$ cat config.mk
export PLATFORM = asap7
export DESIGN_NAME = seq_stage_ctrl
export DESIGN_NICKNAME = d
export VERILOG_FILES = /design/src/rtl/seq_stage_ctrl.sv
export SDC_FILE = /design/constraint.sdc
export NUM_CORES = 1
export LEC_CHECK = 0
export ABC_AREA = 1
export BUFFER_PORTS_ARGS = -buffer_cell BUFx4_ASAP7_75t_R
export CAP_MARGIN = 20
export CORE_MARGIN = 1
export CORE_UTILIZATION = 60
export CORNER = BC
export CTS_BUF_LIST = BUFx4_ASAP7_75t_R
export DETAILED_ROUTE_END_ITERATION = 7
export PLACE_DENSITY = 0.86
export SLEW_MARGIN = 20
export SYNTH_ARGS = -nofsm -noshare
export SYNTH_HDL_FRONTEND = slang
export SYNTH_SLANG_ARGS = --single-unit
$ cat constraint.sdc
# times in ps, capacitances in fF
create_clock -name clk -period 550 [get_ports clk]
set_input_delay 110 -clock clk [delete_from_list [all_inputs] [get_ports clk]]
set_output_delay 110 -clock clk [all_outputs]
set_load 5 [all_outputs]
$ cat src/rtl/seq_stage_ctrl.sv
// rtl/seq_stage_ctrl.sv - multi-cycle fetch/decode/execute/memory/writeback sequencer
// Moore stage strobes, registered status and a retired-instruction counter.
module seq_stage_ctrl (
    input  logic        clk,
    input  logic        rst_n,
    input  logic        start,
    input  logic [3:0]  icode,
    input  logic        instr_valid,
    input  logic        imem_error,
    input  logic        imem_ready,
    input  logic        mem_access,
    input  logic        dmem_ready,
    input  logic        dmem_error,
    output logic [2:0]  stage,
    output logic        fetch_en,
    output logic        dec_en,
    output logic        exe_en,
    output logic        mem_en,
    output logic        wb_en,
    output logic        pc_en,
    output logic [2:0]  stat,
    output logic        halted,
    output logic [31:0] instr_count
);

    typedef enum logic [2:0] {
        S_IDLE      = 3'd0,
        S_FETCH     = 3'd1,
        S_DECODE    = 3'd2,
        S_EXECUTE   = 3'd3,
        S_MEMORY    = 3'd4,
        S_WRITEBACK = 3'd5,
        S_PCUPD     = 3'd6,
        S_HALT      = 3'd7
    } state_t;

    localparam logic [2:0] STAT_AOK = 3'd1;
    localparam logic [2:0] STAT_HLT = 3'd2;
    localparam logic [2:0] STAT_ADR = 3'd3;
    localparam logic [2:0] STAT_INS = 3'd4;

    state_t      state_q;
    state_t      state_d;
    logic [2:0]  stat_q;
    logic [2:0]  stat_d;
    logic [31:0] count_q;

    always_ff @(posedge clk) begin
        if (!rst_n) begin
            state_q <= S_IDLE;
            stat_q  <= STAT_AOK;
            count_q <= 32'd0;
        end else begin
            state_q <= state_d;
            stat_q  <= stat_d;
            if (state_q == S_PCUPD) begin
                count_q <= count_q + 32'd1;
            end
        end
    end

    always_comb begin
        state_d = state_q;
        stat_d  = stat_q;
        case (state_q)
            S_IDLE: begin
                if (start) begin
                    state_d = S_FETCH;
                end
            end
            S_FETCH: begin
                // Address fault outranks illegal instruction, which outranks halt.
                if (imem_ready) begin
                    if (imem_error) begin
                        stat_d  = STAT_ADR;
                        state_d = S_HALT;
                    end else if (!instr_valid) begin
                        stat_d  = STAT_INS;
                        state_d = S_HALT;
                    end else if (icode == 4'h0) begin
                        stat_d  = STAT_HLT;
                        state_d = S_HALT;
                    end else begin
                        state_d = S_DECODE;
                    end
                end
            end
            S_DECODE:    state_d = S_EXECUTE;
            S_EXECUTE:   state_d = S_MEMORY;
            S_MEMORY: begin
                if (!mem_access) begin
                    state_d = S_WRITEBACK;
                end else if (dmem_ready) begin
                    if (dmem_error) begin
                        stat_d  = STAT_ADR;
                        state_d = S_HALT;
                    end else begin
                        state_d = S_WRITEBACK;
                    end
                end
            end
            S_WRITEBACK: state_d = S_PCUPD;
            S_PCUPD:     state_d = S_FETCH;
            S_HALT:      state_d = S_HALT;
            default:     state_d = S_IDLE;
        endcase
    end

    always_comb begin
        fetch_en = 1'b0;
        dec_en   = 1'b0;
        exe_en   = 1'b0;
        mem_en   = 1'b0;
        wb_en    = 1'b0;
        pc_en    = 1'b0;
        case (state_q)
            S_FETCH:     fetch_en = 1'b1;
            S_DECODE:    dec_en   = 1'b1;
            S_EXECUTE:   exe_en   = 1'b1;
            S_MEMORY:    mem_en   = 1'b1;
            S_WRITEBACK: wb_en    = 1'b1;
            S_PCUPD:     pc_en    = 1'b1;
            default:     ;
        endcase
    end

    assign stage       = state_q;
    assign stat        = stat_q;
    assign halted      = (state_q == S_HALT);
    assign instr_count = count_q;

endmodule

# ---- After elaboration in Yosys (flattened, before gate mapping)
# Cells that the tools add are included.
dict set report totals {
  register_bits 38
  out_inout_bits 45
  elab_cells 46
}
dict set report op_classes {
  n_addsub 1
  n_eq_ne 14
  mux 23
  reduce_logical 5
}
# operator count
set ops {}
lappend ops {{3-bit 2-to-1 mux} 14}
lappend ops {{32-bit by 1-bit adder with 32-bit output (second input constant)} 1}
lappend ops {{3-bit case mux with 8 select lines} 1}
lappend ops {{3-bit == test (second input constant)} 4}
lappend ops {{2-bit != test (second input constant)} 5}
lappend ops {{3-bit by 2-bit == test with 1-bit output (second input constant)} 2}
lappend ops {{1-bit 2-to-1 mux} 6}
lappend ops {{3-bit case mux with 2 select lines} 1}
lappend ops {{6-bit AND reduction} 1}
lappend ops {{4-bit zero test} 1}
lappend ops {{4-bit != test (second input constant)} 1}
lappend ops {{3-bit by 1-bit == test with 1-bit output (second input constant)} 1}
lappend ops {{3-bit zero test} 1}
lappend ops {{3-bit != test (second input constant)} 1}
lappend ops {{3-bit AND reduction} 1}
lappend ops {{2-bit 2-to-1 mux} 1}
lappend ops {{2-bit nonzero test} 1}

# ---- Depth between registers and ports, before layout
# Gate-level depths: netlist of the first run.
dict set report depth {
  ltp_word 6
  depth_mapped 9
}

# ---- Worst setup path after synthesis of the first run
# OpenSTA, ideal clock, no wires.
dict set report synth_timing {
  path_type {flip-flop to output port}
  from {register state_q[1] (netlist: stage[1])}
  to {output port mem_en}
  arrival_ps 124.6
  t_required_ps 440.0
  setup_slack_ps 315.4
  path_stages_with_launch 5
  n_path_buf 0
  path_cell_list {DFFHQNx1 INVx2 NOR2x1 NAND2x1 INVx2}
}
dict set report synth_between {
  elab_chain_cells 2
}
# item line
set synth_rtl {}
lappend synth_rtl {{start: declaration} 42} ;# state_t state_q;
lappend synth_rtl {{start signal: assignment} 54} ;# state_q <= state_d;
lappend synth_rtl {{3-bit == test} 116} ;# case (state_q)
lappend synth_rtl {{1-bit 2-to-1 mux} 116}
lappend synth_rtl {{end: declaration} 18} ;# output logic mem_en,
# Every way passes these cells.

# ---- Worst setup path after layout of the first run
dict set report layout_timing {
  from {register state_q[2] (netlist: stage[2])}
  to {output port pc_en}
}
dict set report layout_between {
  elab_chain_cells 2
}
# item line
set layout_rtl {}
lappend layout_rtl {{3-bit == test} 116}
lappend layout_rtl {{1-bit 2-to-1 mux} 116}
lappend layout_rtl {{end: declaration} 20} ;# output logic pc_en,
# Every way passes these cells.

==> run metrics, run 1 <==
flop-to-flop setup slack 339 ps; Resized Gates After CTS 0; nets@finish ~410; number of global-route vias before repair 2,838; CORE AREA 63.0 µm²; Static Leak 27.4 nW; final worst path period share 56.6%; cts hold-fix bufs 0; worst slew pin tran 99.8 ps; Synth Instances 347; TritonCTS Buffers 5; run status complete, no violations; FF/Latch Area 11.1 µm²; syn nets 360; Worst Setup End Kind output pin; via count between 2,000 and 3,000; Initial Util 62.5%; Max Fclk 3210 MHz; Die H approximately 10 µm; clk slew on worst S/H paths 17 ps; startpoint types flip-flop; die span in x about 10 µm; first-pass GRT wire length about 1200 µm; Pint 0.000186 W; Max Transition Viols Final 0; start point of the critical path stage[2]$_SDFFE_PN0P_; Net Sw Frac 36.4%; global placer's final weighted congestion 0.543; CP arrival ~200 ps; WL final 744 µm; P_sw 0.000106 W; overall power 0.000292 W; WP data required 440 ps; Setup TNS Final 0 ps; Post-CTS Setup Bufs 0; critical path peak fanout 8; final setup violation count 0; mapped cell area 39.4 µm²; critical path class reg2out; Synth area leader DFFHQNx1; Tmin final 311 ps; Avg Inst Size Synth around 0.11 µm²; Setup crit end pc_en; FF+latch count, synth 38; synth warn 1; Rows 29; VDD IR max 1880 µV; r2r startpoint instr_count[0]$_SDFFE_PN0P_; largest net degree at the start of global routing 28; worst hold path type reg2reg; Power Density 6270 mW/mm²; I/O Pins between 50 and 60; CTS tree built; Multi-input gate area 24.6 µm²; Max Cap Viol 0; Ant. Diodes 0; placed insts around 450; DRC 0; clock tree buffer depth 2; die area 102 µm²; initial DRC count 26; drt pass-1 iters 2; CTS root buf BUFx4; Clk pwr share 21.9%; Via-to-Cell Ratio 6.30; Reg2Reg Capture Point instr_count[11]$_SDFFE_PN0P_; Clk Latency, worst-skew pair 42 ps; Routed Antenna Nets 0; Gate power share 34.3%; sequential fraction of the synthesis area ~28%; GRT overflow 0; Finished Layout Cells 458; Post-DP HPWL 616 µm; Seq pwr share 43.8%; Port Buffers 57; Synth top area share 28.2%; ratio of cells with drive above 1 in the final layout 26.3%; Layout area overhead 18.4%; r2r worst-path depth 6; Fillers 376; H-tree levels 2; CTS sink cnt 38; Worst slew margin 68.8%; RSZ-0062 raised after global routing no; final hold viol count 0; Distinct cells, synth 28; skew final 2.51 ps; average wire per standard cell 1.62 µm; ranking of synthesized cells by area DFFHQNx1 (28%), NOR2x1 (15%), NAND2x1 (9.6%), INVx1 (6.1%), AOI21x1 (5.3%); Total GRT Usage 9.43%
==> power by group through the flow <==
stage | combinational, W | clock [W] | sequential, W
after global placement | 0.0000990 | 0 | 0.000131
after global routing | 0.000104 | 0.0000666 | 0.000128
after floorplan | 0.0000877 | 0 | 0.000122
after detailed placement | 0.000100 | 0 | 0.000132
after CTS | 0.000100 | 0.0000642 | 0.000128
final | 0.000100 | 0.0000641 | 0.000128
==> layer usage <==
layer / routed length (µm) / GRT usage, % / part of all wire (%)
M2: 272 / 19.5 / 37
M4: 67 / 2.96 / 9.0
M5: 33 / 3.47 / 4.4
M7: 0 / 0 / 0
M3: 371 / 19.8 / 50
M6: 0 / 0 / 0
==> critical path: stages, from the launching register on <==
cell      delay (ps)
DFFHQNx1          60
NOR2x2            27
NAND2x2           27
INVx1             17
BUFx4             27
==> cell usage in the layout, fill, tap and decap left out, types with 2 or more instances in the layout <==
master / netlist / final
AO21x1: 9 / 9
NAND3x1: 13 / 13
AND4x1: 2 / 2
OA21x2: 6 / 6
OR2x2: 4 / 4
OR4x1: 3 / 3
NOR3x1: 12 / 12
AND3x1: 15 / 15
BUFx4: 0 / 64
AND2x2: 19 / 19
NOR2x1: 67 / 67
NOR2x2: 2 / 2
AOI21x1: 18 / 18
DFFHQNx1: 38 / 38
OA211x2: 3 / 3
OAI21x1: 18 / 18
NAND2x1: 43 / 43
INVx1: 55 / 55
INVx2: 3 / 3
==> how the worst min path moves through the flow <==
stage | startpoint | to | cells past startpoint
after detailed placement | instr_count[19]$_SDFFE_PN0P_ | instr_count[19]$_SDFFE_PN0P_ | 1
after global placement | instr_count[19]$_SDFFE_PN0P_ | instr_count[19]$_SDFFE_PN0P_ | 1
after floorplan | instr_count[30]$_SDFFE_PN0P_ | instr_count[30]$_SDFFE_PN0P_ | 2
final | instr_count[19]$_SDFFE_PN0P_ | instr_count[19]$_SDFFE_PN0P_ | 1
after CTS | instr_count[12]$_SDFFE_PN0P_ | instr_count[12]$_SDFFE_PN0P_ | 1
after global routing | instr_count[12]$_SDFFE_PN0P_ | instr_count[12]$_SDFFE_PN0P_ | 1
==> per-stage QoR <==
step           hold slack (ps)  cell area, µm²  setup slack (ps)  utilization, %
4_1_cts                   47.8            46.6               240            74.0
3_5_place_dp              47.5            45.9               286            72.8
5_1_grt                   49.1            46.6               233            74.0
2_1_floorplan             46.8            39.4               315               -
3_3_place_gp              47.2            45.9               289            72.8
6_report                  47.5            46.6               239            74.0
==> cells in the mapped netlist, drive strengths merged <==
library cell	instances
NOR2	69
INV	59
NAND2	44
DFFHQN	38
AND2	19
AOI21	18
OAI21	18
AND3	16
NAND3	14
NOR3	12
BUF	11
AO21	9
OA21	6
OR2	4
OA211	3
OR4	3
AND4	2
AOI211	1
OR3	1
==> sequential cells by signal, summed over array words and instances (netlist names) <==
register / cells
stat: 3
stage: 3
instr_count: 32
==> cell type report <==
type                       count  area share (%)
inverter                      59            5.76
clock buffer                   7            1.53
multi-input combinational    239            52.8
sequential                    38            23.8
timing repair buffer          57            12.5
tap                           58            3.63
==> kinds of logic (layout without fill, tap and decap cells) <==
family | Yosys count | in the layout | synth area share [%]
flops | 38 | 38 | 28.2
buf+inv | 70 | 123 | 9.30
simple gates | 184 | 184 | 47.0
compound gates | 55 | 55 | 15.6
No activity file was read; power rests on OpenSTA's default activity.
==> run 2: changes to the inputs <==
--- a/config.mk
+++ b/config.mk
@@ -5,15 +5,15 @@
 export SDC_FILE = /design/constraint.sdc
 export NUM_CORES = 1
 export LEC_CHECK = 0
-export ABC_AREA = 1
+export ABC_AREA = 0
 export BUFFER_PORTS_ARGS = -buffer_cell BUFx4_ASAP7_75t_R
 export CAP_MARGIN = 20
 export CORE_MARGIN = 1
-export CORE_UTILIZATION = 60
+export CORE_UTILIZATION = 51
 export CORNER = BC
 export CTS_BUF_LIST = BUFx4_ASAP7_75t_R
 export DETAILED_ROUTE_END_ITERATION = 7
-export PLACE_DENSITY = 0.86
+export PLACE_DENSITY = 0.8
 export SLEW_MARGIN = 20
 export SYNTH_ARGS = -nofsm -noshare
 export SYNTH_HDL_FRONTEND = slang
==> constraint.sdc (replaced) <==
# times in ps, capacitances in fF
create_clock -name clk -period 250 [get_ports clk]
set_input_delay 50 -clock clk [delete_from_list [all_inputs] [get_ports clk]]
set_output_delay 50 -clock clk [all_outputs]
set_load 5 [all_outputs]
==> run 2 against run 1 <==
Against the previous run: first-iteration DRC count grew 46%; sequential share of layout area grew 3.3 points; clock power grew 120%; sequential cell count is the same; synthesized cell count shrank 21%; critical path type unchanged; register-to-register slack lost 300 ps; clock-buffer cell count is the same; via count shrank 7.2%.
==> run metrics, run 2 <==
run status complete, no violations; via count 2,679 (-7.2%); Ant. Diodes 0 (unchanged); DRC 0 (unchanged); clk slew on worst S/H paths 16 ps (about the same); Resized Gates After CTS 0 (unchanged); most frequent cells in the layout BUFx4 (64), INVx1 (45), DFFHQNx1 (38); final worst path period share 94.5%; ranking of synthesized cells by area DFFHQNx1 (33%), AND3x1 (6.8%), OR4x1 (6.7%), AO31x2 (6.3%), INVx1 (5.9%); main flop type after synthesis DFFHQNx1; Avg Inst Size Synth 0.121 µm² (+7.1%); Initial Util 53.0% (-9.4 points); Largest register FFs 32 (unchanged); placed insts 382 (-15%); Routed Antenna Nets 0 (unchanged); Rows 29 (unchanged); Post-CTS Setup Bufs 0 (unchanged); initial DRC count 38 (+46%); post-synthesis adder-cell area fraction 0% (unchanged); final hold viol count 0 (unchanged); Synth top cells by count INVx1 (45), DFFHQNx1 (38), AND3x1 (26), OR4x1 (22), OR3x1 (18); die area 102 µm² (-0.12%); Async SR Flop Fraction 0% (unchanged); Distinct cells, synth 30 (+7.1%); Tmin final 236 ps; CTS tree built; CTS root buf BUFx4; Worst Setup End Kind output pin; drt pass-1 iters 4 (+2); I/O Pins 58 (unchanged); VDD IR max 3480 µV (+85%); WP data required 200 ps (-240 ps); clock tree buffer depth 2 (unchanged); WL final 697 µm (-6.3%); M3 wire len 327 µm (-12%); critical path peak fanout 7 (-1); Setup TNS Final 0 ps (unchanged); Max Transition Viols Final 0 (unchanged); Synth top area share 33.2% (+5.0 points); most common cell after layout, fill and taps aside BUFx4; ratio of cells with drive above 1 in the final layout 33.8% (+7.6 points); CTS sink cnt 38 (unchanged); sequential fraction of the synthesis area 33.2% (+5.0 points); TritonCTS Buffers 5 (unchanged); Worst Hold Depth 3 (+2); syn nets 288 (-20%); RSZ-0062 raised after global routing no; largest net degree at the start of global routing 39 (+39%); Max Cap Viol 0 (unchanged); Simple-Gate Fraction of Synth Area 38.8% (-8.2 points); Max Fclk 4230 MHz; CORE AREA 63.0 µm² (unchanged); worst setup margin 13.8 ps (-225 ps); global placer's final weighted congestion 0.590 (+8.5%); final setup violation count 0 (unchanged); Synth Instances 275 (-21%); Worst slew margin 78.5% (+9.7 points); Finished Layout Cells 389 (-15%); worst hold path type in2reg; r2r worst-path depth 5 (-1); worst slew pin tran 68.7 ps (-31.1 ps); post-synthesis compound-gate area fraction 15.5% (-0.066 points); die span in x 10.1 µm (about the same); nets@finish 344 (-17%); Clk Latency, worst-skew pair 41 ps (about the same); Layout area overhead 22.4%; first-pass GRT wire length 1120 µm (-8.3%); cell with the most instances after synthesis INVx1; Via-to-Cell Ratio 6.89 (+9.3%); routed wl M4 67 µm (unchanged); mapped cell area 33.4 µm² (-15%); cts hold-fix bufs 0 (unchanged); Post-DP HPWL 544 µm (-12%); average wire per standard cell 1.79 µm (+10%); wl on M2 262 µm (-3.7%); largest family of logic cells by synthesized area simple AND/OR/NAND/NOR gates; dpl ws 36.8 ps (-249 ps); skew final 2.54 ps (+0.0250 ps); GRT overflow 0 (unchanged); Power Density 13,000 mW/mm² (+110%); Total GRT Usage 8.64% (-0.79 points); critical path class reg2out; CP arrival 186 ps (-15 ps); Synth area leader DFFHQNx1; synth warn 1 (unchanged); Static Leak 26.2 nW (-4.3%); Port Buffers 57 (unchanged); XOR/XNOR share of the synthesized area 2.40% (+2.4 points); number of global-route vias before repair 2,503 (-12%); H-tree levels 2 (unchanged); startpoint types flip-flop; Die H 10.1 µm (about the same); FF+latch count, synth 38 (unchanged)
-- run 2: cell count changes in the layout (fill, tap and decap cells not counted), moves of 12 or more --
cell	before	now
OR4x1	3	22
NOR2x1	67	11
NAND2x1	43	16
AOI21x1	18	3
NAND3x1	13	0
OR5x1	0	12
OR3x1	1	18
-- run 2: worst paths after layout --
check / start / endpoint / slack (ps)
worst min-delay path: imem_error / stat[2]$_SDFFE_PN0P_ / 35
worst min register to register: stat[1]$_SDFFE_PN0P_ / stat[1]$_SDFFE_PN0P_ / 46
worst max-delay path: stage[1]$_SDFFE_PN0P_ / mem_en / 14
worst max register to register: instr_count[16]$_SDFFE_PN0P_ / instr_count[31]$_SDFFE_PN0P_ / 40
-- run 2: through the flow --
step / area, µm² / utilization (%) / power, W / hold WS (ps)
after global routing: 40.9 / 64.9 / 0.000546 / 33.6
after detailed placement: 40.2 / 63.8 / 0.000402 / 44.9
after floorplan: 33.4 / - / 0.000364 / 43.7
after global placement: 40.2 / 63.8 / 0.000400 / 45.2
after CTS: 40.9 / 64.9 / 0.000534 / 34.1
final: 40.9 / 64.9 / 0.000533 / 34.9
-- run 2: kinds of logic after synthesis --
logic type / after synthesis
AND/OR/NAND/NOR: 134
buffers and inverters: 61
flip-flops: 38
AO/OA/AOI/OAI: 37
XOR/XNOR: 5
-- run 2: critical path: stages (launching register included) --
cell and delay [ps]:
DFFHQNx1 42, BUFx3 20, INVx1 17, OR3x1 27
INVx1 14, BUFx4 24
-- run 2: layout make-up --
cell class / instances / area [µm²]
repair buffers: 64 / 6.43
inverters: 46 / 2.03
flip-flops and latches: 38 / 11.1
fillers: 369 / 22.1
well taps: 58 / 1.69
multi-input cells: 176 / 18.9
clock buffers: 7 / 0.714
-- run 2: power breakdown --
| group | internal [W] | leakage [nW] | switching [W] | total, W |
|---|---|---|---|---|
| logic | 0.0000632 | 19.5 | 0.0000845 | 0.000148 |
| clock network | 0.0000668 | 0.533 | 0.0000722 | 0.000139 |
| registers | 0.000241 | 6.22 | 0.00000503 | 0.000246 |
| total | 0.000371 | 26.2 | 0.000162 | 0.000533 |
-- run 2: layer usage --
metal / vias to the layer above / share of wire, % / global-route usage [%]
M5: 0 / 5.7 / 3.51
M3: 154 / 47 / 16.5
M6: 0 / 0 / 0
M2: 1401 / 38 / 19.2
M4: 48 / 9.6 / 3.20
M1: 1076 / - / -
M7: - / 0 / 0
==> run 3: changes to the inputs <==
--- a/config.mk
+++ b/config.mk
@@ -5,15 +5,16 @@
 export SDC_FILE = /design/constraint.sdc
 export NUM_CORES = 1
 export LEC_CHECK = 0
-export ABC_AREA = 0
+export ABC_AREA = 1
 export BUFFER_PORTS_ARGS = -buffer_cell BUFx4_ASAP7_75t_R
 export CAP_MARGIN = 20
 export CORE_MARGIN = 1
-export CORE_UTILIZATION = 51
+export CORE_UTILIZATION = 52
 export CORNER = BC
 export CTS_BUF_LIST = BUFx4_ASAP7_75t_R
 export DETAILED_ROUTE_END_ITERATION = 7
 export PLACE_DENSITY = 0.8
+export SETUP_SLACK_MARGIN = 50.0
 export SLEW_MARGIN = 20
 export SYNTH_ARGS = -nofsm -noshare
 export SYNTH_HDL_FRONTEND = slang
==> run 3 against run 2 <==
Against the previous run: clock power about the same; first-iteration DRC count increased by 37%; critical path type unchanged; wire length increased by 17%; largest power group is now combinational cells.
==> run metrics, run 3 (same netlist as run 1, synthesis figures left out) <==
H-tree levels 2 (unchanged); hold_ws 33.3 ps (-1.59 ps); nets@finish 438 (+27%); ratio of cells with drive above 1 in the final layout 34.5% (+0.67 points); Clk pwr share 18.6% (-7.5 points); TritonCTS Buffers 5 (unchanged); Routed Antenna Nets 0 (unchanged); Static Leak 31.7 nW (+21%); Clk Latency, worst-skew pair 42 ps (about the same); slowest library cell on the worst path DFFHQNx2; Port Buffers 57 (unchanged); average wire per standard cell 1.67 µm (-6.8%); CTS tree built; worst hold path type in2reg; CP arrival 156 ps (-30 ps); Power Density 15,000 mW/mm² (+15%); most common cell after layout, fill and taps aside NOR2x1; WL final 815 µm (+17%); startpoint types flip-flop; die area 114 µm² (+12%); Total GRT Usage 8.87% (+0.24 points); P_sw 0.000271 W (+67%); cts hold-fix bufs 0 (unchanged); Initial Util 54.4% (+1.4 points); drt pass-1 iters 4 (unchanged); largest net degree at the start of global routing 27 (-31%); CORE AREA 72.3 µm² (+15%); Setup TNS Final 0 ps (unchanged); global placer's final weighted congestion 0.574 (-2.7%); clk slew on worst S/H paths 18 ps (+2 ps); critical path peak fanout 4 (-3); VDD IR max 5220 µV (+50%); number of global-route vias before repair 2,858 (+14%); Die H 10.7 µm (+6.0%); final worst path period share 82.6% (-12 points); critical path class reg2out; most frequent cells in the layout NOR2x1 (63), BUFx4 (55), INVx1 (54); Worst slew margin 74.4% (-4.1 points); CP delay by family, top flip-flops; CTS sink cnt 38 (unchanged); Seq pwr share 36.0% (-10 points); CP Cell Sequence BUFx6f -> NOR2x2 -> AND2x2 -> BUFx4f; initial DRC count 52 (+37%); Ant. Diodes 0 (unchanged); Worst Setup End Kind output pin; Pint 0.000481 W (+29%); die span in x 10.7 µm (+6.0%); DRC 0 (unchanged); RSZ-0062 raised after global routing yes; I/O Pins 58 (unchanged); Largest register FFs 32 (unchanged); Via-to-Cell Ratio 6.28 (-8.8%); final hold viol count 0 (unchanged); Tmin final 206 ps (-29.8 ps); first-pass GRT wire length 1300 µm (+16%); clock tree buffer depth 2 (unchanged); Post-DP HPWL 625 µm (+15%); Max Fclk 4840 MHz (+14%); via count 3,066 (+14%); Max Transition Viols Final 0 (unchanged); Worst Path Buf+Inv 2 (-2); Rows 31 (+6.9%); Gate power share 45.5% (+18 points); skew final 2.73 ps (+0.190 ps); GRT overflow 0 (unchanged); final setup violation count 0 (unchanged); run status complete, no violations; Layout area overhead 27.6%; worst slew pin tran 81.8 ps (+13.1 ps); slowest stage delay, CP 51 ps (+9 ps); Max Cap Viol 0 (unchanged); WP data required 200 ps (about the same); Net Sw Frac 36.0% (+5.7 points); CTS root buf BUFx4
-- run 3: cell count changes in the layout (fill, tap and decap cells not counted), moves of 13 or more --
cell	previous run	this run
OR3x1	18	1
NAND2x1	16	40
AOI21x1	3	18
OR4x1	22	3
AND3x1	26	13
NOR2x1	11	63
-- run 3: repair_timing --
| item | in CTS | in global routing |
|---|---|---|
| pin swaps | 6 | 5 |
| resized for setup | 27 | 7 |
| setup endpoints to repair | 19 | 22 |
| setup buffers | 16 | 7 |
-- run 3: worst reg2reg max path, stage delays in order (launching register included) --
cell	delay, ps
DFFHQNx2	51
BUFx6f	18
NOR2x2	11
NAND2x2	10
BUFx3	22
NOR2x2	14
AND3x2	28
NAND2x1	11
AND2x2	18
NOR2x1	7
-- run 3: power groups by stage --
stage / registers [W] / clock network, W / logic (W)
floorplan: 0.000269 / 0 / 0.000193
global placement: 0.000290 / 0 / 0.000219
detailed placement: 0.000290 / 0 / 0.000220
CTS: 0.000270 / 0.000139 / 0.000327
global route: 0.000271 / 0.000146 / 0.000352
finish: 0.000270 / 0.000140 / 0.000342
-- run 3: final cells by class --
| cell class | count | area (µm²) |
|---|---|---|
| fillers | 377 | 22.1 |
| clock buffers | 6 | 0.612 |
| well taps | 62 | 1.81 |
| multi-input cells | 239 | 25.2 |
| repair buffers | 82 | 8.62 |
| inverters | 59 | 2.71 |
| clock inverters | 2 | 0.117 |
| flip-flops and latches | 38 | 11.2 |
-- run 3: path summary, 6_finish.rpt --
kind / from / end / slack, ps / cells past startpoint
worst min-delay path: imem_ready / stage[2]$_SDFFE_PN0P_ / 33 / 3
worst min register to register: instr_count[12]$_SDFFE_PN0P_ / instr_count[12]$_SDFFE_PN0P_ / 49 / 1
worst max register to register: stage[1]$_SDFFE_PN0P_ / instr_count[18]$_SDFFE_PN0P_ / 52 / 9
worst max-delay path: stage[1]$_SDFFE_PN0P_ / halted / 44 / 4
-- run 3: metrics by stage --
step / cell area [µm²] / utilization [%] / setup slack [ps] / cells / total power [W]
floorplan: 39.4 / - / 59.5 / 347 / 0.000462
global placement: 46.2 / 63.9 / 42.4 / 457 / 0.000509
detailed placement: 46.2 / 63.9 / 40.0 / 457 / 0.000511
CTS: 49.2 / 68.1 / 45.1 / 481 / 0.000736
global route: 50.2 / 69.4 / 40.5 / 488 / 0.000769
finish: 50.2 / 69.4 / 43.6 / 488 / 0.000752
-- run 3: metal layers --
layer / up-vias / routed length [µm] / global-route usage, %
M3: 184 / 399 / 17.6
M5: 0 / 33 / 2.59
M2: 1599 / 301 / 20.1
M6: 0 / 0 / 0
M7: - / 0 / 0
M1: 1236 / - / -
M4: 47 / 81 / 2.78
